===== config.mk =====
export PLATFORM = ihp-sg13g2
export DESIGN_NAME = sdes_decrypt_core
export DESIGN_NICKNAME = d
export VERILOG_FILES = /design/src/rtl/sdes_decrypt_core.sv
export SDC_FILE = /design/constraint.sdc
export NUM_CORES = 1
export LEC_CHECK = 0
export BUFFER_PORTS_ARGS = -buffer_cell sg13g2_buf_2
export CORE_UTILIZATION = 36
export DETAILED_ROUTE_END_ITERATION = 10
export GPL_TIMING_DRIVEN = 0
export SYNTH_ARGS = -nofsm -noshare
export SYNTH_HDL_FRONTEND = slang
export SYNTH_SLANG_ARGS = --single-unit

===== constraint.sdc =====
create_clock -name clk -period 1.3 [get_ports clk]
set_input_delay 0.325 -clock clk [delete_from_list [all_inputs] [get_ports clk]]
set_output_delay 0.325 -clock clk [all_outputs]
set_load 0.1 [all_outputs]

===== src/rtl/sdes_decrypt_core.sv =====
// Iterative S-DES decryption core: 8-bit ciphertext + 10-bit key in, 8-bit plaintext out.
// Latency: out_valid rises on the 4th rising edge counting the accepting edge; one block per 5 cycles max.
// Backpressure: in_ready only in IDLE; result held in DONE until out_valid && out_ready.
//
// Ports:
//   clk       - rising-edge clock
//   rst_n     - asynchronous active-low reset
//   in_valid  - ciphertext/key valid;  in_ready - core idle and able to accept
//   in_data   - ciphertext (bit7 = S-DES bit 1)
//   in_key    - key (bit9 = S-DES bit 1)
//   mode      - only with SDES_DEC_ENC_MODE_EN: 1 = encrypt (K1 then K2), 0 = decrypt
//   out_valid - plaintext valid;  out_ready - downstream accepts
//   out_data  - plaintext (cleared on pop when CLEAR_ON_POP = 1)
//   busy      - high in every state except IDLE
// Build option: define SDES_DEC_ENC_MODE_EN to add the mode port.
module sdes_decrypt_core #(
  parameter bit CLEAR_ON_POP = 1'b1
) (
  input  logic       clk,
  input  logic       rst_n,
  input  logic       in_valid,
  output logic       in_ready,
  input  logic [7:0] in_data,
  input  logic [9:0] in_key,
`ifdef SDES_DEC_ENC_MODE_EN
  input  logic       mode,
`endif
  output logic       out_valid,
  input  logic       out_ready,
  output logic [7:0] out_data,
  output logic       busy
);

  typedef enum logic [2:0] {
    IDLE   = 3'd0,
    KEYGEN = 3'd1,
    ROUND1 = 3'd2,
    ROUND2 = 3'd3,
    DONE   = 3'd4
  } state_t;

  // Permutations below use 1-based S-DES numbering: bit i of an N-bit vector is x[N-i].

  // P10 = 3 5 2 7 4 10 1 9 8 6
  function automatic logic [9:0] p10(input logic [9:0] k);
    return {k[7], k[5], k[8], k[3], k[6], k[0], k[9], k[1], k[2], k[4]};
  endfunction

  // P8 = 6 3 7 4 8 5 10 9
  function automatic logic [7:0] p8(input logic [9:0] k);
    return {k[4], k[7], k[3], k[6], k[2], k[5], k[0], k[1]};
  endfunction

  // Rotate each 5-bit half left by one.
  function automatic logic [9:0] ls1(input logic [9:0] k);
    return {k[8:5], k[9], k[3:0], k[4]};
  endfunction

  // IP = 2 6 3 1 4 8 5 7
  function automatic logic [7:0] ip(input logic [7:0] x);
    return {x[6], x[2], x[5], x[7], x[4], x[0], x[3], x[1]};
  endfunction

  // IP^-1 = 4 1 3 5 7 2 8 6
  function automatic logic [7:0] ip_inv(input logic [7:0] x);
    return {x[4], x[7], x[5], x[3], x[1], x[6], x[0], x[2]};
  endfunction

  // EP = 4 1 2 3 2 3 4 1
  function automatic logic [7:0] ep(input logic [3:0] r);
    return {r[0], r[3], r[2], r[1], r[2], r[1], r[0], r[3]};
  endfunction

  // P4 = 2 4 3 1
  function automatic logic [3:0] p4(input logic [3:0] s);
    return {s[2], s[0], s[1], s[3]};
  endfunction

  // Index is {row, col}.
  function automatic logic [1:0] s0(input logic [3:0] idx);
    logic [1:0] v;
    case (idx)
      4'd0:  v = 2'd1;  4'd1:  v = 2'd0;  4'd2:  v = 2'd3;  4'd3:  v = 2'd2;
      4'd4:  v = 2'd3;  4'd5:  v = 2'd2;  4'd6:  v = 2'd1;  4'd7:  v = 2'd0;
      4'd8:  v = 2'd0;  4'd9:  v = 2'd2;  4'd10: v = 2'd1;  4'd11: v = 2'd3;
      4'd12: v = 2'd3;  4'd13: v = 2'd1;  4'd14: v = 2'd3;  default: v = 2'd2;
    endcase
    return v;
  endfunction

  function automatic logic [1:0] s1(input logic [3:0] idx);
    logic [1:0] v;
    case (idx)
      4'd0:  v = 2'd0;  4'd1:  v = 2'd1;  4'd2:  v = 2'd2;  4'd3:  v = 2'd3;
      4'd4:  v = 2'd2;  4'd5:  v = 2'd0;  4'd6:  v = 2'd1;  4'd7:  v = 2'd3;
      4'd8:  v = 2'd3;  4'd9:  v = 2'd0;  4'd10: v = 2'd1;  4'd11: v = 2'd0;
      4'd12: v = 2'd2;  4'd13: v = 2'd1;  4'd14: v = 2'd0;  default: v = 2'd3;
    endcase
    return v;
  endfunction

  // Round function F(R, K) = P4(sbox(EP(R) ^ K)).
  // S0 row = {b1,b4}, col = {b2,b3}; S1 row = {b5,b8}, col = {b6,b7}.
  function automatic logic [3:0] f_round(input logic [3:0] r, input logic [7:0] k);
    logic [7:0] e;
    e = ep(r) ^ k;
    return p4({s0({e[7], e[4], e[6], e[5]}), s1({e[3], e[0], e[2], e[1]})});
  endfunction

  state_t     state_q, state_d;
  logic [7:0] blk_q;
  logic [9:0] key_q;
  logic [7:0] k1_q, k2_q;
  logic [7:0] lr_q;     // {L, R} halves of the block between rounds
  logic [7:0] out_data_q;

  // Key schedule: K1 after LS-1, K2 after two further left shifts.
  logic [9:0] p10_w, sh1_w, sh3_w;
  logic [7:0] k1_w, k2_w;
  assign p10_w = p10(key_q);
  assign sh1_w = ls1(p10_w);
  assign sh3_w = ls1(ls1(sh1_w));
  assign k1_w  = p8(sh1_w);
  assign k2_w  = p8(sh3_w);

  // Subkey order: decrypt uses K2 then K1; encrypt mode reverses it.
  logic [7:0] key_r1, key_r2;
`ifdef SDES_DEC_ENC_MODE_EN
  logic mode_q;
  assign key_r1 = mode_q ? k1_q : k2_q;
  assign key_r2 = mode_q ? k2_q : k1_q;
`else
  assign key_r1 = k2_q;
  assign key_r2 = k1_q;
`endif

  logic [7:0] round_key;
  logic [3:0] new_l;
  assign round_key = (state_q == ROUND1) ? key_r1 : key_r2;
  assign new_l     = lr_q[7:4] ^ f_round(lr_q[3:0], round_key);

  always_ff @(posedge clk or negedge rst_n) begin
    if (!rst_n) begin
      state_q    <= IDLE;
      blk_q      <= '0;
      key_q      <= '0;
      k1_q       <= '0;
      k2_q       <= '0;
      lr_q       <= '0;
      out_data_q <= '0;
`ifdef SDES_DEC_ENC_MODE_EN
      mode_q     <= 1'b0;
`endif
    end else begin
      state_q <= state_d;
      case (state_q)
        IDLE: begin
          if (in_valid) begin
            blk_q <= in_data;
            key_q <= in_key;
`ifdef SDES_DEC_ENC_MODE_EN
            mode_q <= mode;
`endif
          end
        end
        KEYGEN: begin
          k1_q <= k1_w;
          k2_q <= k2_w;
          lr_q <= ip(blk_q);
        end
        ROUND1: lr_q <= {lr_q[3:0], new_l};  // fk then swap halves
        ROUND2: out_data_q <= ip_inv({new_l, lr_q[3:0]});
        DONE: begin
          if (out_ready && CLEAR_ON_POP) out_data_q <= '0;
        end
        default: ;
      endcase
    end
  end

  // Outputs decode straight from state so an async reset clears them at once.
  always_comb begin
    state_d   = state_q;
    in_ready  = 1'b0;
    out_valid = 1'b0;
    busy      = 1'b1;
    case (state_q)
      IDLE: begin
        in_ready = 1'b1;
        busy     = 1'b0;
        if (in_valid) state_d = KEYGEN;
      end
      KEYGEN: state_d = ROUND1;
      ROUND1: state_d = ROUND2;
      ROUND2: state_d = DONE;
      DONE: begin
        out_valid = 1'b1;
        if (out_ready) state_d = IDLE;
      end
      default: state_d = IDLE;
    endcase
  end

  assign out_data = out_data_q;

endmodule

==> results of run 1 <==
==> final cells by class <==
cell class	count	area, um^2	share of cell area (%)
buffer	7	160	2.85
inverter	16	99.8	1.78
clock inverter	1	5.44	0.0970
timing repair buffer	78	1020	18.2
sequential	47	2310	41.2
clock buffer	9	131	2.33
multi-input combinational	152	1890	33.6
==> state kept, by name (all words and copies together), names as in the netlist <==
signal and cells:
blk_q 8, key_q 10, k2_q 3, state_q 3, lr_q 8, k1_q 7, out_data 8
==> worst register-to-register path: stages, from the launching register on <==
cell and delay [ns]:
dfrbpq_2 0.21, nor2_2 0.09, buf_8 0.10, buf_4 0.11, a22oi_1 0.07, nand3b_1 0.16
buf_2 0.12, buf_1 0.07, nand2b_1 0.08, a22oi_1 0.11, xor2_1 0.18, o21ai_1 0.10
==> metrics by stage <==
step / setup TNS, ns / std cells / utilization [%]
3_3_place_gp: -2.76 / 258 / 40.8
4_1_cts: -1.88 / 306 / 46.9
5_1_grt: -4.22 / 310 / 48.2
2_1_floorplan: -1.27 / 226 / -
3_5_place_dp: -17.53 / 278 / 42.1
6_report: -2.10 / 310 / 48.2
==> how the worst max path moves through the flow <==
stage,start,cells after the start,end,slack (ns)
2_1_floorplan,state_q[2],5,busy,-0.11
3_3_place_gp,state_q[2],9,lr_q[0],-0.20
3_5_place_dp,state_q[2],12,lr_q[3],-0.69
4_1_cts,state_q[2],11,out_data[7],-0.23
5_1_grt,state_q[2],11,out_data[6],-0.28
6_report,state_q[2],11,out_data[5],-0.21
==> cell usage after synthesis, types with 5 or more instances <==
cell | count | area (um^2)
a22oi_1 | 18 | 195
dfrbpq_1 | 47 | 2300
inv_1 | 16 | 87.1
mux2_1 | 35 | 635
nand2_1 | 13 | 94.3
nand2b_1 | 17 | 154
nand3b_1 | 5 | 63.5
nor2_1 | 7 | 50.8
o21ai_1 | 19 | 172
==> metal layers <==
| layer | share of wire (%) | wire length [um] | vias up | track usage [%] |
|---|---|---|---|---|
| Metal1 | - | - | 1019 | - |
| Metal3 | 43 | 3690 | 68 | 8.89 |
| Metal5 | 0 | 0 | - | 0 |
| Metal4 | 4.8 | 414 | 0 | 0.545 |
| Metal2 | 53 | 4560 | 886 | 14.6 |
==> cells by family (layout without fill, tap and decap cells) <==
group | Yosys count | after routing | share of synthesized area [%]
DFF | 47 | 47 | 52.6
AOI/OAI and AO/OA | 41 | 41 | 9.31
buffers and inverters | 27 | 111 | 5.39
muxes | 35 | 35 | 14.5
xor gates and xnor gates | 6 | 6 | 1.99
and+or+nand+nor | 70 | 70 | 16.2
==> timing repair <==
action,4_1_cts,5_1_grt
pin swaps,16,11
gates resized for setup,46,20
setup buffers,22,9
setup endpoints to repair,47,45
==> summary.md, run 1 <==
| Metric | Value |
|---|---|
| Well Taps | 0 |
| Placed cell areas | 4890 um^2 |
| DR pass1 iterations | 4 |
| Fill cells | 651 |
| Final setup margin | -0.212 ns |
| Final Hold Fails | 0 |
| Clock latency at the later pin of the worst-skew pair | 0.23 ns |
| Final slew viol count | 0 |
| Launch instance of the worst register-to-register path | state_q[2] |
| Overall die height | 145 um |
| Critical path required time | 1.41 ns |
| Worst Path Arrival | 1.62 ns |
| Via/cell ratio | 6.36 |
| Mapped Area | 4380 um^2 |
| First DRT Iteration DRCs | 98 |
| Slowest-stage cell, CP | dfrbpq_2 |
| Max-fanout violation count | 0 |
| Crit Path Category | flop to flop |
| Clk buf depth | 2 |
| Pre-CTS setup slack | -0.687 ns |
| Hold Crit Depth | 2 |
| Buf/Inv on CP | 4 |
| Core box area | 11600 um^2 |
| Count of clock tree sinks | 47 |
| Reg-to-reg endpoint | out_data[5] |
| Largest net degree at the start of global routing | 9 |
| Die footprint | 21100 um^2 |
| Worst Path Max Fanout | 7 |
| Syn Area/Cell | 19.4 um^2 |
| Slew HR | 85.7% |
| Max-Cap Viols | 0 |
| FMAX | 662 MHz |
| Final setup viols | 21 |
| Fraction of layout cells with a size suffix above 1 | 27.1% |
| DR WL/cell | 28.0 um |
| CP top delay family | buffers and inverters |
| Post-synthesis cell type count | 29 |
| Hold Path Class | primary input to flop |
| P&R area growth vs syn | 28.1% |
| Routed Antenna Nets | 0 |
| Commonest non-fill, non-tap cell in the layout | dfrbpq_1 |
| Actual slew at the worst max-slew pin | 0.358 ns |
| Clk root buf | buf_4 |
| Total CTS buffers | 9 |
| Drt total wl | 8670 um |
| Tot GR Track Use | 5.81% |
| Net Count, Synth | 248 |
| Initial Util | 37.6% |
| Failing checks | negative setup slack |
| Die Wd | 145 um |
| Clock-pin slew on the worst setup and hold paths | 0.04 ns |
| Fin crit share | 116% |
| Design area | 5610 um^2 |
| Port Buffers | 32 |
| I/O pins | 33 |
| Commonest non-fill, non-tap cells in the layout | 43 x dfrbpq_1, 38 x buf_2, 35 x mux2_1, 29 x buf_1, 19 x o21ai_1 |
| Total inserted antenna cells | 0 |
| First-pass GRT wire length | 13500 um |
| Flops & latches, synth | 47 |
| Yosys synthesis warning count | 1 |
| Nets | 333 |
| Total gr overflow | 0 |
| Slowest stage delay, CP | 0.21 ns |
| Tmin final | 1.51 ns |
| Type of destination of the critical path | flop |
| Critical Path Start Type | flop |
| Row cnt | 28 |
| H-tree depth | 3 |
| Worst R2R Setup Slack | -0.21 ns |
| Worst-path cell chain | nor2_2 -> buf_8 -> buf_4 -> a22oi_1 -> nand3b_1 -> buf_2 -> buf_1 -> nand2b_1 -> a22oi_1 -> xor2_1 -> o21ai_1 |
| Ys flop type | dfrbpq_1 |
| Seq/Total Area, Yosys | 52.6% |
| Minimum hold slack | 0.250 ns |
| Via count | 1973 |
| Hold Crit Start | out_ready |
| Cells after Synth | 226 |
| Unrepaired setup endpoints after global routing | yes |
| Hold buffer count at CTS | 0 |
| Clock skew | 0.00241 ns |
| Post-DP HPWL | 6270 um |
| CTS tree | built |
| Routability cong. | 0.478 |
| R2R cell count | 11 |
| Vias in the first global route | 2053 |
| Cell mode on critical path | a22oi_1 |
| DRC Markers | 0 |
| Hold worst-path end | state_q[2] |
| Outcome | complete, but fails checks |
| Initial antenna violation count | 0 |
Power of run 1 is not shown: default switching activity piles up to over one toggle a cycle in this logic, so the estimate is an artifact.
==> run 2: changes to the inputs <==
- SKIP_CTS_REPAIR_TIMING: not set -> 1
==> summary.md, run 2 (same netlist as run 1, synthesis figures left out) <==
| Metric | Value |
|---|---|
| Total gr overflow | 0 (unchanged) |
| Busiest grt layer | Metal2 |
| Core Util, Final | 47.5% (-0.75 points) |
| Reg-to-reg endpoint | out_data[6] |
| Nets | 333 (unchanged) |
| Initial antenna violation count | 0 (unchanged) |
| Post-DP HPWL | 6270 um (unchanged) |
| Row cnt | 28 (unchanged) |
| Drt total wl | 8450 um (-2.6%) |
| Slowest stage delay, CP | 0.21 ns (about the same) |
| Final setup margin | -0.296 ns (-0.0844 ns) |
| Final Hold Fails | 0 (unchanged) |
| DR WL/cell | 27.2 um (-2.6%) |
| Slew HR | 87.6% (+1.9 points) |
| Hold Path Class | primary input to flop |
| Critical Path Start Type | flop |
| Clock-pin slew on the worst setup and hold paths | 0.04 ns (about the same) |
| Tot GR Track Use | 5.38% (-0.43 points) |
| First DRT Iteration DRCs | 61 (-38%) |
| Final setup viols | 24 (+14%) |
| Crit Path Category | flop to flop |
| Capture point of the worst path | out_data[6] |
| Die footprint | 21100 um^2 (unchanged) |
| Routing usage on Metal2 | 13.5% (-1.0 points) |
| I/O pins | 33 (unchanged) |
| Multi-input combinational cell area | 1880 um^2 (-0.19%) |
| Fin crit share | 123% (+6.5 points) |
| Overall die height | 145 um (unchanged) |
| Crit. path cell count | 12 (+1) |
| FMAX | 627 MHz (-5.3%) |
| Worst-path cell chain | buf_16 -> nor2_2 -> buf_8 -> buf_16 -> buf_16 -> a22oi_1 -> nand3b_1 -> buf_1 -> a21o_1 -> a22oi_1 -> xnor2_1 -> o21ai_1 |
| Metal4 GRT Util | 0% (-0.55 points) |
| Max-fanout violation count | 0 (unchanged) |
| Commonest non-fill, non-tap cells in the layout | 46 x dfrbpq_1, 35 x mux2_1, 33 x buf_2, 33 x buf_1, 19 x o21ai_1 |
| Worst Path Arrival | 1.71 ns (+0.09 ns) |
| FF/Latch Area | 2300 um^2 (-0.24%) |
| Final std cells w/o fill | 310 (unchanged) |
| Global-route Metal3 utilization | 8.58% (-0.31 points) |
| Fraction of layout cells with a size suffix above 1 | 24.5% (-2.6 points) |
| Critical path required time | 1.41 ns (about the same) |
| H-tree depth | 3 (unchanged) |
| Clock skew | 0.00282 ns (+0.000409 ns) |
| CP Launch Point | state_q[2] |
| Tmin final | 1.60 ns (+0.0844 ns) |
| Via count | 1952 (-1.1%) |
| CTS tree | built |
| Routed Antenna Nets | 0 (unchanged) |
| Port Buffers | 32 (unchanged) |
| Total inserted antenna cells | 0 (unchanged) |
| Failing checks | negative setup slack |
| Worst Path Max Fanout | 8 (+1) |
| Via/cell ratio | 6.30 (-1.1%) |
| First-pass GRT wire length | 12600 um (-6.5%) |
| Count of clock tree sinks | 47 (unchanged) |
| Fill cells | 661 (+1.5%) |
| Die Wd | 145 um (unchanged) |
| Largest net degree at the start of global routing | 9 (unchanged) |
| Routability cong. | 0.478 (unchanged) |
| Max FFs per register | 10 (unchanged) |
| Total CTS buffers | 9 (unchanged) |
| P&R area growth vs syn | 26.1% |
| Unrepaired setup endpoints after global routing | yes |
| Final slew viol count | 0 (unchanged) |
| Launch instance of the worst register-to-register path | state_q[2] |
| Vias in the first global route | 1940 (-5.5%) |
| CP top delay family | buffers and inverters |
| Worst R2R Setup Slack | -0.30 ns (-0.08 ns) |
| Max-Cap Viols | 0 (unchanged) |
| Well Taps | 0 (unchanged) |
| Cell mode on critical path | buf_16 |
| Commonest non-fill, non-tap cell in the layout | dfrbpq_1 |
| Clk root buf | buf_4 |
| Placed Cells incl. Taps | 278 (unchanged) |
| Initial Util | 37.6% (unchanged) |
| DR pass1 iterations | 4 (unchanged) |
| Pre-CTS setup slack | -0.687 ns (unchanged) |
| Type of destination of the critical path | flop |
| Clk buf depth | 2 (unchanged) |
| Clock latency at the later pin of the worst-skew pair | 0.23 ns (about the same) |
| Reg with most FFs | key_q |
| Slowest-stage cell, CP | dfrbpq_2 |
| Outcome | complete, but fails checks |
| R2R cell count | 12 (+1) |
| DRC Markers | 0 (unchanged) |
| Actual slew at the worst max-slew pin | 0.312 ns (-0.0466 ns) |
| Buf/Inv on CP | 5 (+1) |
| Core box area | 11600 um^2 (unchanged) |
==> run 2: worst register-to-register path, stage by stage, from the launching register on <==
cell and delay (ns):
dfrbpq_2 0.21, buf_16 0.08, nor2_2 0.09, buf_8 0.10, buf_16 0.07, buf_16 0.06
a22oi_1 0.06, nand3b_1 0.19, buf_1 0.11, a21o_1 0.11, a22oi_1 0.09, xnor2_1 0.19
o21ai_1 0.10
==> run 2: cell type report <==
type | instances | area share (%)
Clock inverter | 1 | 0.0986
Clock buffer | 9 | 2.37
Inverter | 16 | 1.71
Buffer | 9 | 3.09
Multi-Input combinational cell | 152 | 34.1
Sequential cell | 47 | 41.7
Timing Repair Buffer | 76 | 17.0
==> run 2: worst min-delay path by stage <==
stage	from	to	slack [ns]	cells past startpoint
6_report	out_ready	state_q[2]	0.24	2
5_1_grt	out_ready	state_q[2]	0.22	2
4_1_cts	out_ready	state_q[2]	0.23	2
3_5_place_dp	out_data[2]	out_data[2]	0.28	2
3_3_place_gp	out_data[2]	out_data[2]	0.27	2
2_1_floorplan	blk_q[2]	blk_q[2]	0.30	1
==> run 2: metrics by stage <==
step	instance area [um^2]	hold WS, ns	setup TNS, ns
2_1_floorplan	4460	0.299	-1.27
3_3_place_gp	4750	0.273	-2.76
3_5_place_dp	4890	0.278	-17.53
4_1_cts	5030	0.230	-18.86
5_1_grt	5520	0.218	-4.71
6_report	5520	0.239	-2.43
==> run 2: metal layers <==
metal   wire, um  vias to the layer above  part of all wire, %
Metal1         -                     1015                    -
Metal4       332                        2                  3.9
Metal3      3630                       46                   43
Metal2      4480                      889                   53
Metal5         3                        -                0.036
Power of run 2 is left out for the same reason.
